## src/rtl/spi_pkg.sv

```systemverilog
// Shared types and constants for the SPI slave front end of the single-port RAM.
package spi_pkg;

    localparam int DATA_W_DEFAULT = 8;

    localparam logic [1:0] CMD_WR_ADDR = 2'b00;
    localparam logic [1:0] CMD_WR_DATA = 2'b01;
    localparam logic [1:0] CMD_RD_ADDR = 2'b10;
    localparam logic [1:0] CMD_RD_DATA = 2'b11;

    typedef enum logic [2:0] {
        IDLE      = 3'd0,
        CHK_CMD   = 3'd1,
        WRITE     = 3'd2,
        READ_ADD  = 3'd3,
        READ_DATA = 3'd4
    } spi_state_e;

endpackage

```

## src/rtl/spi_miso_shifter.sv

```systemverilog
// Loads one RAM read word and drives it onto MISO MSB first, one bit per cycle.
module spi_miso_shifter #(
    parameter int DATA_W = 8
) (
    input  logic              clk,
    input  logic              rst,
    input  logic              load,
    input  logic [DATA_W-1:0] data,
    input  logic              abort,
    output logic              miso,
    output logic              done
);

    localparam int CNT_W = $clog2(DATA_W + 1);

    logic             active;
    logic [CNT_W-1:0] cnt;
    logic [DATA_W-1:0] sreg;

    // done marks the edge that puts the final bit on the line
    assign done = active && (cnt == CNT_W'(1)) && !abort;

    always_ff @(posedge clk or posedge rst) begin
        if (rst) begin
            miso   <= 1'b0;
            active <= 1'b0;
            cnt    <= '0;
        end else if (abort) begin
            miso   <= 1'b0;
            active <= 1'b0;
            cnt    <= '0;
        end else if (load) begin
            miso   <= data[DATA_W-1];
            active <= 1'b1;
            cnt    <= CNT_W'(DATA_W - 1);
        end else if (active) begin
            if (cnt != '0) begin
                miso <= sreg[DATA_W-1];
                cnt  <= cnt - CNT_W'(1);
            end else begin
                miso   <= 1'b0;
                active <= 1'b0;
            end
        end
    end

    always_ff @(posedge clk) begin
        if (load) begin
            sreg <= {data[DATA_W-2:0], 1'b0};
        end else if (active) begin
            sreg <= {sreg[DATA_W-2:0], 1'b0};
        end
    end

endmodule

```

## src/rtl/spi_slave_if.sv

```systemverilog
// SPI slave front end: assembles 10-bit command words from MOSI and returns RAM read data on MISO.
module spi_slave_if
    import spi_pkg::*;
#(
    parameter int DATA_W = DATA_W_DEFAULT
) (
    input  logic              clk,
    input  logic              rst,
    input  logic              ss_n,
    input  logic              mosi,
    output logic              miso,
    output logic [DATA_W+1:0] rx_data,
    output logic              rx_valid,
    input  logic [DATA_W-1:0] tx_data,
    input  logic              tx_valid
);

    localparam int RX_W = DATA_W + 2;
    localparam logic [3:0] LAST_BIT = 4'(RX_W - 2);

    spi_state_e      state;
    logic [3:0]      cnt;
    logic [RX_W-2:0] shreg;
    logic            rd_addr_done;
    logic            frame_done;
    logic            wait_tx;
    logic            shift_en;
    logic            load;
    logic            shift_done;

    always_comb begin
        shift_en = 1'b0;
        if (!ss_n) begin
            if (state == CHK_CMD) begin
                shift_en = 1'b1;
            end else if ((state == WRITE || state == READ_ADD || state == READ_DATA) && !frame_done) begin
                shift_en = 1'b1;
            end
        end
    end

    assign load = (state == READ_DATA) && wait_tx && tx_valid && !ss_n;

    always_ff @(posedge clk or posedge rst) begin
        if (rst) begin
            state        <= IDLE;
            cnt          <= '0;
            rx_valid     <= 1'b0;
            rx_data      <= '0;
            rd_addr_done <= 1'b0;
            frame_done   <= 1'b0;
            wait_tx      <= 1'b0;
        end else begin
            rx_valid <= 1'b0;
            if (shift_done) begin
                rd_addr_done <= 1'b0;
            end
            if (ss_n) begin
                state      <= IDLE;
                cnt        <= '0;
                frame_done <= 1'b0;
                wait_tx    <= 1'b0;
            end else begin
                case (state)
                    IDLE: state <= CHK_CMD;
                    CHK_CMD: begin
                        if (mosi == CMD_WR_ADDR[1]) begin
                            state <= WRITE;
                        end else if (rd_addr_done) begin
                            state <= READ_DATA;
                        end else begin
                            state <= READ_ADD;
                        end
                    end
                    WRITE, READ_ADD, READ_DATA: begin
                        if (!frame_done) begin
                            if (cnt == LAST_BIT) begin
                                rx_data    <= {shreg, mosi};
                                rx_valid   <= 1'b1;
                                frame_done <= 1'b1;
                                cnt        <= '0;
                                if (state == READ_ADD) begin
                                    rd_addr_done <= 1'b1;
                                end
                            end else begin
                                cnt <= cnt + 4'd1;
                            end
                        end
                        // Waiting starts the cycle after the pulse, so a coincident tx_valid is ignored
                        if (state == READ_DATA && rx_valid) begin
                            wait_tx <= 1'b1;
                        end
                        if (load) begin
                            wait_tx <= 1'b0;
                        end
                    end
                    default: state <= IDLE;
                endcase
            end
        end
    end

    always_ff @(posedge clk) begin
        if (shift_en) begin
            shreg <= {shreg[RX_W-3:0], mosi};
        end
    end

    spi_miso_shifter #(
        .DATA_W(DATA_W)
    ) u_miso_shifter (
        .clk  (clk),
        .rst  (rst),
        .load (load),
        .data (tx_data),
        .abort(ss_n),
        .miso (miso),
        .done (shift_done)
    );

endmodule

```

## config.mk

```make
export PLATFORM = asap7
export DESIGN_NAME = spi_slave_if
export DESIGN_NICKNAME = d
export VERILOG_FILES = /design/src/rtl/spi_pkg.sv /design/src/rtl/spi_miso_shifter.sv /design/src/rtl/spi_slave_if.sv
export SDC_FILE = /design/constraint.sdc
export NUM_CORES = 1
export LEC_CHECK = 0
export CORE_UTILIZATION = 58
export CORNER = BC
export DETAILED_ROUTE_END_ITERATION = 8
export DONT_BUFFER_PORTS = 1
export PLACE_DENSITY = 0.76
export SETUP_SLACK_MARGIN = 50.0
export SYNTH_ARGS = -nofsm -noshare
export SYNTH_HDL_FRONTEND = slang
export SYNTH_SLANG_ARGS = --single-unit
export TNS_END_PERCENT = 10
```

## constraint.sdc

```tcl
# times in ps, capacitances in fF
create_clock -name clk -period 360 [get_ports clk]
set_input_delay 36 -clock clk [delete_from_list [all_inputs] [get_ports clk]]
set_output_delay 36 -clock clk [all_outputs]
set_load 1 [all_outputs]
```

=== Word level (Yosys, flattened, before mapping) ===
Index checks and enable logic that the tools add are counted.

* Bits in registers: 43
* Word-level logic and storage cells: 89
* Output and inout port bits: 12
* Input bits: 13

* Mux-type cells: 42
* Bitwise operators: 2
* Eq/ne operators: 8
* Reductions and logical operators: 23
* Add/sub/neg operators: 2

{| class="wikitable"
|+ Operators with widths
! cell !! number
|-
| $mux W4 || 8
|-
| $mux W1 || 28
|-
| $mux W8 || 2
|-
| $mux W3 || 3
|-
| $pmux W3 S3 || 1
|-
| $reduce_bool A3 Y1 || 3
|-
| $logic_and A1 B1 Y1 || 7
|-
| $eq A3 B2 Y1 const B || 2
|-
| $reduce_and A2 Y1 || 3
|-
| $add A4 B1 Y4 const B || 1
|-
| $eq A4 B1 Y1 const B || 1
|-
| $eq A4 B4 Y1 const B || 1
|-
| $ne A2 B2 Y1 const B || 2
|-
| $reduce_and A4 Y1 || 1
|-
| $reduce_bool A2 Y1 || 2
|-
| $reduce_bool A4 Y1 || 1
|-
| $sub A4 B1 Y4 const B || 1
|-
| $eq A3 B1 Y1 const B || 1
|-
| $eq A3 B3 Y1 const B || 1
|-
| $logic_not A3 Y1 || 1
|-
| $reduce_or A3 Y1 || 1
|-
| $logic_not A1 Y1 || 2
|-
| $logic_or A1 B1 Y1 || 2
|-
| $not A1 Y1 || 2
|}

=== Logic depth before layout (Yosys ltp) ===
Gate-level depths: netlist of the first run.

* Depth in word-level cells: 9
* Gate-level depth with buffers: 8
* Depth with buffers taken out: 5

=== Cells and area by module ===
From an unflattened synthesis of the first run, not the netlist that was laid out.

* Cells, all modules: 223
* Area total of the unflattened synthesis: 31.114 um2

{| class="wikitable"
|+ By module, submodules not included
! module !! cells an instance !! times used !! sequential area each (um2) !! area an instance (um2)
|-
| spi_slave_if || 148 || 1 || 10.585 || 21.141
|-
| spi_miso_shifter || 75 || 1 || 4.316 || 9.973
|}

=== Worst setup path before layout of the first run ===
OpenSTA, ideal clock, no wires.

* Path kind: register -> register
* Start point: register state[1]
* End point: register u_miso_shifter.sreg[3]
* Required time: 353.0 ps
* Data arrival time: 181.3 ps
* Cell stages (with the launch flop): 7
* Buffers on the path: 1
* Setup slack: 171.7 ps
* Setup time: 7.0 ps
* Cells stage by stage: DFFASRHQNx1 > INVx3 > OR3x1 > OR4x1 > BUFx6f > OA211x2 > AO21x2

* Cells in the longest elaborated chain, start to end: 5
* Elaborated cells on any way between the ends: 6
* Classes of those cells: eq/ne: 1; mux: 1; reduce/logical: 4

{| class="wikitable"
|+ Ends and longest elaborated chain
! item !! RTL line !! RTL
|-
| start, declared || spi_slave_if.sv:21 || <nowiki>spi_state_e state;</nowiki>
|-
| start signal, assigned || spi_slave_if.sv:46 || <nowiki>state <= IDLE;</nowiki>
|-
| start signal, assigned || spi_slave_if.sv:59 || <nowiki>state <= IDLE;</nowiki>
|-
| start signal, assigned || spi_slave_if.sv:65 || <nowiki>IDLE: state <= CHK_CMD;</nowiki>
|-
| $eq A3 B3 Y1 (*) || spi_slave_if.sv:42 || <nowiki>assign load = (state == READ_DATA) && wait_tx && tx_valid && !ss_n;</nowiki>
|-
| $logic_and A1 B1 Y1 (*) (3 in a row) || spi_slave_if.sv:42 ||
|-
| $mux W8 / $reduce_bool A2 Y1 (equally long branches) || -- ||
|-
| end signal, assigned || spi_miso_shifter.sv:49 || <nowiki>sreg <= {data[DATA_W-2:0], 1'b0};</nowiki>
|-
| end signal, assigned || spi_miso_shifter.sv:51 || <nowiki>sreg <= {sreg[DATA_W-2:0], 1'b0};</nowiki>
|-
| end, declared || spi_miso_shifter.sv:18 || <nowiki>logic [DATA_W-1:0] sreg;</nowiki>
|}

Every way passes the cells marked *; elsewhere a longest branch is shown, timed or not.
A chain may end at the register's enable or synchronous reset.

=== Worst setup path after layout of the first run ===
* Start point: register state[2]
* End point: register u_miso_shifter.cnt[0]

* Cells in the longest elaborated chain, start to end: 6
* Elaborated cells on any way between the ends: 9
* Classes of those cells: eq/ne: 1; mux: 2; reduce/logical: 6

{| class="wikitable"
|+ Ends and longest elaborated chain
! item !! RTL line !! RTL
|-
| $eq A3 B3 Y1 (*) || spi_slave_if.sv:42 ||
|-
| $logic_and A1 B1 Y1 (*) (3 in a row) || spi_slave_if.sv:42 ||
|-
| $reduce_bool A3 Y1 (no source line) / $mux W4 (equally long branches) || -- ||
|-
| $reduce_and A2 Y1 (no source line) / $mux W4 (equally long branches) || -- ||
|-
| end signal, assigned || spi_miso_shifter.sv:35 || <nowiki>cnt <= CNT_W'(DATA_W - 1);</nowiki>
|-
| end signal, assigned || spi_miso_shifter.sv:39 || <nowiki>cnt <= cnt - CNT_W'(1);</nowiki>
|-
| end, declared || spi_miso_shifter.sv:17 || <nowiki>logic [CNT_W-1:0] cnt;</nowiki>
|}

Marked as above.

==> results of run 1 <==
## cell usage after synthesis
cell	n	area share, %
OR5x1	1	0.39
OA21x2	22	7.5
AND3x1	8	2.3
NAND2x1	23	6.7
XNOR2x2	1	0.54
OA211x2	10	3.9
BUFx6f	2	0.97
DFFASRHQNx1	27	34
AO221x1	1	0.49
AOI21x1	13	5.1
AO21x1	6	1.8
OR4x1	4	1.4
AO21x2	6	2.0
OR3x1	7	2.0
OR2x2	1	0.29
DFFHQNx1	16	16
BUFx2	8	1.9
AOI211x1	1	0.58
AO32x1	3	1.2
AND2x2	9	2.6
INVx2	1	0.19
NOR2x1	4	1.2
TIEHIx1	1	0.15
INVx3	1	0.24
AND4x1	5	1.7
INVx1	31	4.5
BUFx3	2	0.58
## through the flow
step | hold WS, ps | area (um^2) | power [W] | cells
final | 2.614 | 33.55 | 0.0003580 | 300
after global routing | 0.2947 | 33.55 | 0.0003665 | 300
after CTS | 0.1556 | 33.48 | 0.0003588 | 299
after detailed placement | 31.07 | 31.65 | 0.0002248 | 281
after global placement | 31.03 | 31.65 | 0.0002243 | 281
after floorplan | 38.54 | 31.10 | 0.0002228 | 240
## timing repair
| action | 4_1_cts | 5_1_grt |
|---|---|---|
| hold endpoints to repair | 13 | 1 |
| hold buffers | 10 | 1 |
| resized for setup | 0 | 0 |
## how the worst max path moves through the flow
stage	start	endpoint	slack [ps]	depth (start not counted)
6_report	state[2]	u_miso_shifter.cnt[0]	146	5
4_1_cts	state[2]	u_miso_shifter.cnt[0]	147	5
5_1_grt	state[2]	u_miso_shifter.cnt[0]	138	5
3_3_place_gp	state[1]	u_miso_shifter.sreg[5]	152	5
3_5_place_dp	state[1]	u_miso_shifter.sreg[5]	150	5
2_1_floorplan	state[1]	u_miso_shifter.sreg[3]	172	6
## critical path, cell delays in order (launching register included)
cell         delay [ps]
DFFASRHQNx1          68
INVx1                20
AND3x1               24
AND4x1               48
OR3x1                20
OA211x2              19
## area by class of cell
| class | instances | area [um^2] | area share (%) |
|---|---|---|---|
| multi-input cells | 125 | 12.48 | 37.20 |
| clock buffers | 8 | 1.094 | 3.259 |
| repair buffers | 12 | 0.8894 | 2.651 |
| well taps | 52 | 1.516 | 4.520 |
| inverters | 33 | 1.487 | 4.433 |
| flip-flops and latches | 43 | 14.90 | 44.42 |
| tie cells | 27 | 1.181 | 3.520 |
## flip-flops by register name, indices dropped and copies added (netlist names), 3 cells and up
| signal | cells |
|---|---|
| state | 3 |
| shreg | 9 |
| cnt | 4 |
| u_miso_shifter.sreg | 7 |
| u_miso_shifter.cnt | 4 |
| rx_data | 10 |
## routing by layer
layer / vias to the layer above / part of all wire [%]
M4: 25 / 8.0
M1: 751 / -
M5: 0 / 4.2
M2: 1062 / 38
M7: - / 0
M6: 0 / 0
M3: 102 / 50
## report_power, final
| part | switching (W) | internal [W] | leakage, nW |
|---|---|---|---|
| combinational | 0.0000240 | 0.0000215 | 10.9 |
| sequential | 0.0000151 | 0.000162 | 5.26 |
| clock | 0.0000602 | 0.0000749 | 0.913 |
## cells by family after synthesis
group	synth area share, %
DFF	49.73
other	0.1460
and+or+nand+nor	18.64
xor gates and xnor gates	0.5353
AOI/OAI and AO/OA	22.48
buffers and inverters	8.467
## layout by cell type (no fill, tap or decap), types with 3 or more instances in the layout
cell / n
INVx1: 31
DFFASRHQNx1: 27
TIEHIx1: 27
NAND2x1: 23
OA21x2: 22
BUFx2: 16
DFFHQNx1: 16
AOI21x1: 13
OA211x2: 10
AND2x2: 9
AND3x1: 8
OR3x1: 7
AO21x1: 6
AO21x2: 6
AND4x1: 5
OR4x1: 4
NOR2x1: 4
AO32x1: 3
==> metrics.md, run 1 <==
| Metric | Value |
|---|---|
| Status | `finished clean` |
| Iter 0 DRT Violations | `14` |
| Leakage power | `17.07 nW` |
| Clock Skews | `3.475 ps` |
| DRC Markers | `0` |
| Die footprint | `84.40 um^2` |
| Post-synthesis cell type count | `27` |
| Total GRT Usage | `7.144%` |
| Starting density of the core | `59.88%` |
| Final Cycle Share | `59.39%` |
| Hold Startpoint | `ss_n` |
| Post CTS Setup Buffer Count | `0` |
| Util after Layout | `roughly two thirds` |
| Total vias in the final route | `1940` |
| Die span in x | `about 9.2 um` |
| Hold path depth | `2` |
| Hold EP | `frame_done` |
| Total core area | `50.04 um^2` |
| Drt via density | `6.467` |
| Grt M4 use | `under 10%` |
| Dpl ws | `150.3 ps` |
| Fmax | `between 4000 and 5000 MHz` |
| CP required | `between 300 and 400 ps` |
| Synth Register Bits | `43` |
| Instance count of the mapped netlist | `around 210` |
| Final nets | `260` |
| Maximum vdd drop | `2.387 mV` |
| Ports | `25` |
| CTS tree | `built` |
| Final slew viol count | `0` |
| Routed WL per cell | `1.580 um` |
| Clk sinks | `43` |
| Critical path arrival | `about 240 ps` |
| CTS buffer count | `5` |
| Buffers on Ports | `0` |
| Placement row count | `26` |
| R2r worst-path depth | `5` |
| Mapped Avg Cell Area | `0.1400 um^2` |
| M3 Wirelength | `235 um` |
| TNS Setup | `0 ps` |
| Clock Pin Slew Worst Setup and Hold Paths | `29 ps` |
| Pwr/cell area | `10670 nW/um^2` |
| Global-route wire length before repair | `797 um` |
| FF-to-FF Start | `state[2]` |
| Fillcell total | `286` |
| M2 WL | `approximately 180 um` |
| Share of cells above drive strength 1 | `28.63%` |
| Area growth, synth to finish | `11.97%` |
| CP Max Fanout | `12` |
| Clock Root Buffer | `BUFx2` |
| Routability congestion estimate | `~0.51` |
| Sequential share of the synthesized area | `about half` |
| ANT cells | `0` |
| Routed Antenna Nets | `0` |
| Synth Cell Area | `29.96 um^2` |
| R2r setup slk | `146 ps` |
| Clk buf depth | `2` |
| CP startpoint kind | `flip-flop` |
| Final Hold Violating Endpoints | `0` |
| Crit path time final | `213.8 ps` |
| WL final | `roughly 470 um` |
| Hold Path Class | `in2reg` |
| Setup violations, final | `0` |
| Max_slew headroom | `about half` |
| Slew at the pin with the worst max-slew slack | `between 150 and 200 ps` |
| Vias in the first global route | `1800` |
| Final setup margin | `146.2 ps` |
| Max-capacitance violation count | `0` |
| GRT overflow | `0` |
| Global routing usage on M3 | `13.65%` |
| RSZ-0062 raised after global routing | `no` |
| Busiest grt layer | `M2` |
| Worst-Skew Late Latency | `40 ps` |
| Syn. warnings | `1` |
| Crit path kind | `reg2reg` |
| Wire length on M4 | `between 30 and 40 um` |
| FF-to-FF End | `u_miso_shifter.cnt[0]` |
| Post-DP HPWL | `324.5 um` |
| Die height | `9.187 um` |
| M2 Use GR | `16.12%` |
| H-tree levels | `2` |
| Worst setup EP type | `flip-flop` |
| Largest net degree at the start of global routing | `28` |
| Drt pass-1 iters | `2` |
Power figures use the tool's default switching activity.
==> inputs of run 2 (changes only) <==
Settings changed: ABC_AREA set to 1, CORE_UTILIZATION 58 to 57, PLACE_DENSITY 0.76 to 0.78.
Clock period 360 ps to 190 ps, I/O delays scaled along.
==> run 2 against run 1 <==
Against the previous run: flip-flop and latch count stayed put; sequential power is 95% higher; area after synthesis up 29%; utilization rose by 3.6 points; non-clock buffer count rose by 45; via count up 29%; synthesized cell count is 30% higher; hold slack improved by 0.91 ps; clock power rose by 73%; global-route usage increased by 0.67 points.
==> metrics.md, run 2 <==
| Metric | Value |
|---|---|
| M2 WL | `225 um` |
| Final slew viol count | `0` |
| Instance count of the mapped netlist | `278` |
| Regs by FF count | `rx_data: 10 flops, shreg: 9 flops, u_miso_shifter.sreg: 7 flops` |
| Post-DP HPWL | `420 um` |
| Crit path time final | `169.3 ps` |
| H-tree levels | `2` |
| Share of cells above drive strength 1 | `31.75%` |
| Slew at the pin with the worst max-slew slack | `roughly 67 ps` |
| Placed Area | `just over 40 um^2` |
| Global routing usage on M3 | `16.42%` |
| Int Pwr | `0.0005640 W` |
| Commonest non-fill, non-tap cells in the layout | `50 x INVx1, 36 x NAND2x1, 30 x BUFx2` |
| TNS Setup | `0 ps` |
| Clock Power Share | `between 20% and 30%` |
| Maximum vdd drop | `7.571 mV` |
| Iter 0 DRT Violations | `25` |
| Synth Register Bits | `43` |
| Hold Startpoint | `tx_valid` |
| Mapped Avg Cell Area | `0.1390 um^2` |
| Routed WL per cell | `1.556 um` |
| Fraction of registers with async set/reset | `62.79%` |
| CP startpoint kind | `flip-flop` |
| Logic pwr share | `37.6%` |
| Synth Cell Area | `38.64 um^2` |
| Routed Antenna Nets | `0` |
| Dominant cells by area after synthesis | `DFFASRHQNx1 26%, DFFHQNx1 12%, NAND3x1 9.1%, OAI21x1 8.5%, NAND2x1 8.4%` |
| M3 Wirelength | `338 um` |
| Switching part of the total power | `slightly below 40%` |
| Biggest register | `rx_data` |
| Clock Pin Slew Worst Setup and Hold Paths | `about 30 ps` |
| Vias in the first global route | `2342` |
| Largest net degree at the start of global routing | `28` |
| Hold path depth | `4` |
| Syn. warnings | `1` |
| Die footprint | `104.7 um^2` |
| Setup violations, final | `0` |
| Die span in x | `approximately 10 um` |
| Cell Count, Final, Fillers Out | `approximately 420` |
| CP required | `219 ps` |
| Worst setup EP type | `flip-flop` |
| Pwr/cell area | `19840 nW/um^2` |
| Crit-path cells | `BUFx6f -> NAND2x2 -> NOR2x2 -> NOR2x2 -> NOR2x2 -> BUFx6f -> NAND2x2 -> OAI21x1` |
| Busiest grt layer | `M2` |
| Leakage power | `roughly 28 nW` |
| WL final | `652 um` |
| Total GRT Usage | `7.818%` |
| RSZ-0062 raised after global routing | `yes` |
| Global-route wire length before repair | `just over 1000 um` |
| R2r worst-path depth | `8` |
| CP Max Fanout | `8` |
| Area growth, synth to finish | `20.72%` |
| Top FF cell, synth | `DFFASRHQNx1` |
| Clk buf depth | `2` |
| Synth top area share | `26.49%` |
| Hold EP | `u_miso_shifter.sreg[1]` |
| Grt M4 use | `roughly 2.2%` |
| Post-route cell area | `46.64 um^2` |
| Status | `finished clean` |
| Clock Skews | `between 4 and 5 ps` |
| FF-to-FF End | `rd_addr_done` |
| Total core area | `66.05 um^2` |
| Total vias in the final route | `2501` |
| Final nets | `371` |
| Post-synthesis cell type count | `28` |
| Most area-hungry cell type in the Yosys netlist | `DFFASRHQNx1` |
| Ports | `25` |
| Max FFs per register | `10` |
| GRT overflow | `0` |
| Max_slew headroom | `79.00%` |
| Reg power frac | `between 30% and 40%` |
| M2 Use GR | `17.08%` |
| Clk sinks | `43` |
| Wire length on M4 | `approximately 60 um` |
| Post-synth top cells | `51 x INVx1, 37 x NAND2x1, 28 x OAI21x1, 27 x DFFASRHQNx1, 22 x NAND3x1` |
| Placement row count | `30` |
| Starting density of the core | `58.50%` |
| DRC Markers | `0` |
| Crit-path slowest cell | `DFFASRHQNx1` |
| Clock Root Buffer | `BUFx2` |
| Util after Layout | `between 70% and 80%` |
| Sequential share of the synthesized area | `38.57%` |
| CTS buffer count | `5` |
| Crit path kind | `reg2reg` |
| Most common cell after layout, fill and taps aside | `INVx1` |
| Drt pass-1 iters | `2` |
| Critical path arrival | `between 150 and 200 ps` |
| Worst-Skew Late Latency | `41 ps` |
| Buffers on Ports | `0` |
| R2r setup slk | `between 20 and 25 ps` |
| Drt via density | `~6.0` |
| ANT cells | `0` |
| Final Hold Violating Endpoints | `0` |
| Final Cycle Share | `89.08%` |
| Max-capacitance violation count | `0` |
| Routability congestion estimate | `~0.52` |
| FF-to-FF Start | `state[1]` |
| Hold Path Class | `in2reg` |
| Die height | `about 10 um` |
| Top-count cell post-synth | `INVx1` |
| Dpl cells | `365` |
| Fmax | `5908 MHz` |
| Switching pwr | `0.0003615 W` |
| Most common cell on crit path | `NOR2x2` |
| CTS tree | `built` |
| Slowest stage delay, CP | `47 ps` |
-- run 2: cell types whose count changed in the layout (fill, tap and decap cells not counted), moves of 6 or more --
cell | before | now
AO21x2 | 6 | 0
BUFx2 | 16 | 30
BUFx3 | 1 | 23
BUFx6f | 0 | 10
INVx1 | 31 | 50
NAND2x1 | 23 | 36
NAND2x2 | 0 | 19
NAND3x1 | 0 | 22
NOR2x1 | 4 | 15
NOR2x2 | 0 | 10
OA211x2 | 10 | 0
OA21x2 | 22 | 2
OAI21x1 | 0 | 28
OR3x1 | 7 | 0
-- run 2: logic make-up after synthesis --
kind of cell | Yosys count | share of synthesized area, %
compound gates | 49 | 14.64
other cells | 1 | 0.1132
xor+xnor | 2 | 0.8302
flops | 43 | 38.57
simple gates | 116 | 35.51
buf+inv | 67 | 10.34
-- run 2: area by class of cell --
class	count	area, um^2
Tap cell	60	1.750
Fill cell	296	19.41
Clock inverter	1	0.07290
Inverter	57	2.654
Sequential cell	43	14.90
Multi-Input combinational cell	167	19.99
Clock buffer	7	0.8748
Timing Repair Buffer	57	5.220
Tie cell	27	1.181
-- run 2: critical path: cells and delay by family, from the launching register on --
kind,cells,cell delay (ps)
flip-flops,1,47
buffers and inverters,2,36
AO/OA/AOI/OAI,1,9
AND/OR/NAND/NOR,5,58
-- run 2: worst max path at each step --
stage | startpoint | to | slack (ps) | cells after the start
2_1_floorplan | state[1] | shreg[3] | 17 | 7
3_3_place_gp | state[0] | rx_data[3] | 10 | 6
3_5_place_dp | state[0] | shreg[4] | 6 | 7
4_1_cts | state[1] | rx_data[9] | 23 | 8
5_1_grt | state[0] | rx_data[2] | 16 | 7
6_report | state[1] | rd_addr_done | 21 | 8
-- run 2: power groups by stage --
stage	Combinational [W]	Clock, W	Sequential [W]
after CTS	0.000335	0.000234	0.000344
after global routing	0.000361	0.000243	0.000347
after detailed placement	0.000294	0	0.000355
after global placement	0.000290	0	0.000354
after floorplan	0.000274	0	0.000357
final	0.000348	0.000233	0.000345
-- run 2: repair_timing --
item | in CTS | in global routing
pin swaps | 13 | 12
gates cloned | 1 | 0
endpoints found under the setup margin | 40 | 42
hold buffers | 22 | 2
setup buffers | 13 | 8
hold endpoints to repair | 49 | 3
gates resized for setup | 14 | 3
-- run 2: per-stage QoR --
step / power [W] / worst slack [ps] / hold slack [ps]
detailed placement: 0.0006484 / 6.028 / 16.92
global route: 0.0009509 / 15.93 / 2.448
CTS: 0.0009136 / 22.84 / 0.2753
floorplan: 0.0006315 / 16.96 / 19.06
global placement: 0.0006446 / 9.915 / 16.58
finish: 0.0009256 / 20.74 / 3.525
-- run 2: routing by layer --
metal / up-vias / share of wire (%)
M7: - / 0
M4: 24 / 9.2
M5: 0 / 4.0
M1: 982 / -
M2: 1368 / 35
M6: 0 / 0
M3: 127 / 52
==> inputs of run 3 (changes only) <==
Settings changed: ABC_CLOCK_PERIOD_IN_PS set to 190, CORE_ASPECT_RATIO set to 1.1.
==> run 3 against run 2 <==
Against the previous run: design area decreased by 0.56%; largest cell class unchanged; fmax is 1.0% higher; first-iteration DRC count is 24% lower; hold slack got worse by 0.69 ps; largest power group unchanged; global-route usage is 0.19 points lower; critical endpoint is now rx_data[7]; non-clock buffer count is 5 lower.
==> metrics.md, run 3 (synthesized netlist as in run 2, its figures left out) <==
| Metric | Value |
|---|---|
| Status | `finished clean` |
| Drt pass-1 iters | `3` |
| Crit path kind | `reg2reg` |
| Register area | `14.90 um^2` |
| Int Pwr | `between 0.0005 and 0.0006 W` |
| Most common cell after layout, fill and taps aside | `INVx1` |
| Setup violations, final | `0` |
| Biggest register | `rx_data` |
| Total vias in the final route | `about 2400` |
| Clk sinks | `43` |
| CP Max Fanout | `8` |
| RSZ-0062 raised after global routing | `yes` |
| Hold Startpoint | `ss_n` |
| Slowest stage delay, CP | `53 ps` |
| H-tree levels | `2` |
| Routability congestion estimate | `0.5588` |
| Switching part of the total power | `38.83%` |
| Total core area | `65.09 um^2` |
| CTS buffer count | `5` |
| Fillcell total | `315` |
| Share of cells above drive strength 1 | `between 20% and 30%` |
| Commonest non-fill, non-tap cells in the layout | `51 x INVx1, 36 x NAND2x1, 29 x BUFx2` |
| Max_slew headroom | `79.64%` |
| Ports | `25` |
| Final Hold Violating Endpoints | `0` |
| Largest net degree at the start of global routing | `28` |
| Global-route wire length before repair | `1029 um` |
| Hold Path Class | `in2reg` |
| CTS tree | `built` |
| Clk buf depth | `2` |
| Post-DP HPWL | `~420 um` |
| Crit-path cells | `BUFx3 -> NOR2x2 -> NOR2x2 -> NOR2x2 -> BUFx6f -> NAND3x1 -> NAND2x1` |
| Largest delay share family, worst path | `simple AND/OR/NAND/NOR gates` |
| Max FFs per register | `10` |
| Starting density of the core | `59.36%` |
| Buffers on Ports | `0` |
| Util after Layout | `71.26%` |
| Crit path time final | `around 170 ps` |
| CP required | `approximately 220 ps` |
| Crit-path slowest cell | `DFFASRHQNx1` |
| Switching pwr | `0.0003663 W` |
| Worst-Skew Late Latency | `41 ps` |
| Regs by FF count | `rx_data: 10 flops, shreg: 9 flops, u_miso_shifter.sreg: 7 flops` |
| Post-route cell area | `46.38 um^2` |
| Placement row count | `31` |
| TNS Setup | `0 ps` |
| Iter 0 DRT Violations | `19` |
| Placed Area | `just over 40 um^2` |
| Clock Power Share | `26.2%` |
| Drt via density | `5.799` |
| Clock Skews | `3.233 ps` |
| Final nets | `367` |
| Max-capacitance violation count | `0` |
| Slew at the pin with the worst max-slew slack | `between 60 and 70 ps` |
| ANT cells | `0` |
| Reg power frac | `35.8%` |
| Critical path arrival | `slightly below 200 ps` |
| Die height | `10.63 um` |
| GRT overflow | `0` |
| Maximum vdd drop | `roughly 5.3 mV` |
| Fmax | `5970 MHz` |
| Worst setup EP type | `flip-flop` |
| Routed Antenna Nets | `0` |
| Routed WL per cell | `roughly 1.5 um` |
| Die footprint | `104.7 um^2` |
| Pwr/cell area | `20340 nW/um^2` |
| Final Cycle Share | `88.17%` |
| Vias in the first global route | `2250` |
| Multi-input logic area | `between 15 and 20 um^2` |
| Logic pwr share | `38.0%` |
| Area growth, synth to finish | `20.04%` |
| Worst Path Buf+Inv | `2` |
| Die span in x | `approximately 10 um` |
| Worst setup startpoint | `state[2]` |
| Final slew viol count | `0` |
| DRC Markers | `0` |
| Total GRT Usage | `7.633%` |
| Clock Pin Slew Worst Setup and Hold Paths | `between 30 and 40 ps` |
| Leakage power | `27.33 nW` |
| Most common cell on crit path | `NOR2x2` |
| Clock Root Buffer | `BUFx2` |
| CP startpoint kind | `flip-flop` |
| WL final | `roughly 610 um` |
| FF-to-FF Start | `state[2]` |
## run 3: cell types whose count changed in the layout (fill, tap and decap cells not counted), moves of 2 or more
| cell | previous run | this run |
|---|---|---|
| BUFx3 | 23 | 16 |
| NOR2x1 | 15 | 19 |
| BUFx4f | 0 | 2 |
| NOR2x2 | 10 | 6 |
## run 3: path summary, 6_finish.rpt
| check | depth (start not counted) | slack (ps) | end |
|---|---|---|---|
| min | 3 | 3 | u_miso_shifter.sreg[1] |
| max reg2reg | 7 | 22 | rx_data[7] |
| max in group asynchronous | 4 | 164 | state[2] |
| min reg2reg | 3 | 46 | u_miso_shifter.sreg[5] |
| min in group asynchronous | 4 | 7 | rx_data[3] |
| max | 7 | 22 | rx_data[7] |
## run 3: worst min-delay path, cell delays in order
cell	delay, ps
NOR3x1	12
AND3x1	13
AO21x1	13
## run 3: cell type report
cell class,count,share of cell area [%]
repair inverters,1,0.1572
clock inverters,1,0.2201
inverters,57,5.690
clock buffers,7,1.981
flip-flops and latches,43,32.13
tie cells,27,2.546
well taps,62,3.898
repair buffers,52,10.50
multi-input cells,167,42.88
## run 3: stage by stage
| step | power, W | setup slack (ps) | instances | hold slack (ps) |
|---|---|---|---|---|
| after CTS | 0.0009355 | 20.37 | 410 | 0.3145 |
| final | 0.0009433 | 22.49 | 417 | 2.837 |
| after floorplan | 0.0006315 | 16.96 | 304 | 19.06 |
| after global placement | 0.0006430 | 10.93 | 365 | 15.96 |
| after global routing | 0.0009718 | 17.67 | 417 | 1.030 |
| after detailed placement | 0.0006466 | 8.264 | 365 | 15.88 |
## run 3: timing repair
action,in CTS,in global routing
setup buffers,12,5
setup endpoints to repair,41,41
endpoints found under the hold margin,51,1
hold buffers,23,1
cloned,2,1
resized for setup,8,3
pin swaps,15,9
## run 3: per-layer routing
layer,share of wire [%],wire length [um],track usage (%),up-vias
M1,-,-,-,973
M2,38,231,16.75,1358
M6,0,0,0,0
M7,0,0,0,-
M3,53,324,16.58,71
M4,6.9,42,1.956,16
M5,1.8,11,1.513,0
## run 3: power groups by stage
stage                     combinational, W  sequential [W]  clock (W)
after floorplan                   0.000274        0.000357          0
after global placement            0.000285        0.000358          0
after detailed placement          0.000288        0.000359          0
after CTS                         0.000348        0.000338   0.000250
after global routing              0.000374        0.000340   0.000258
final                             0.000359        0.000338   0.000247
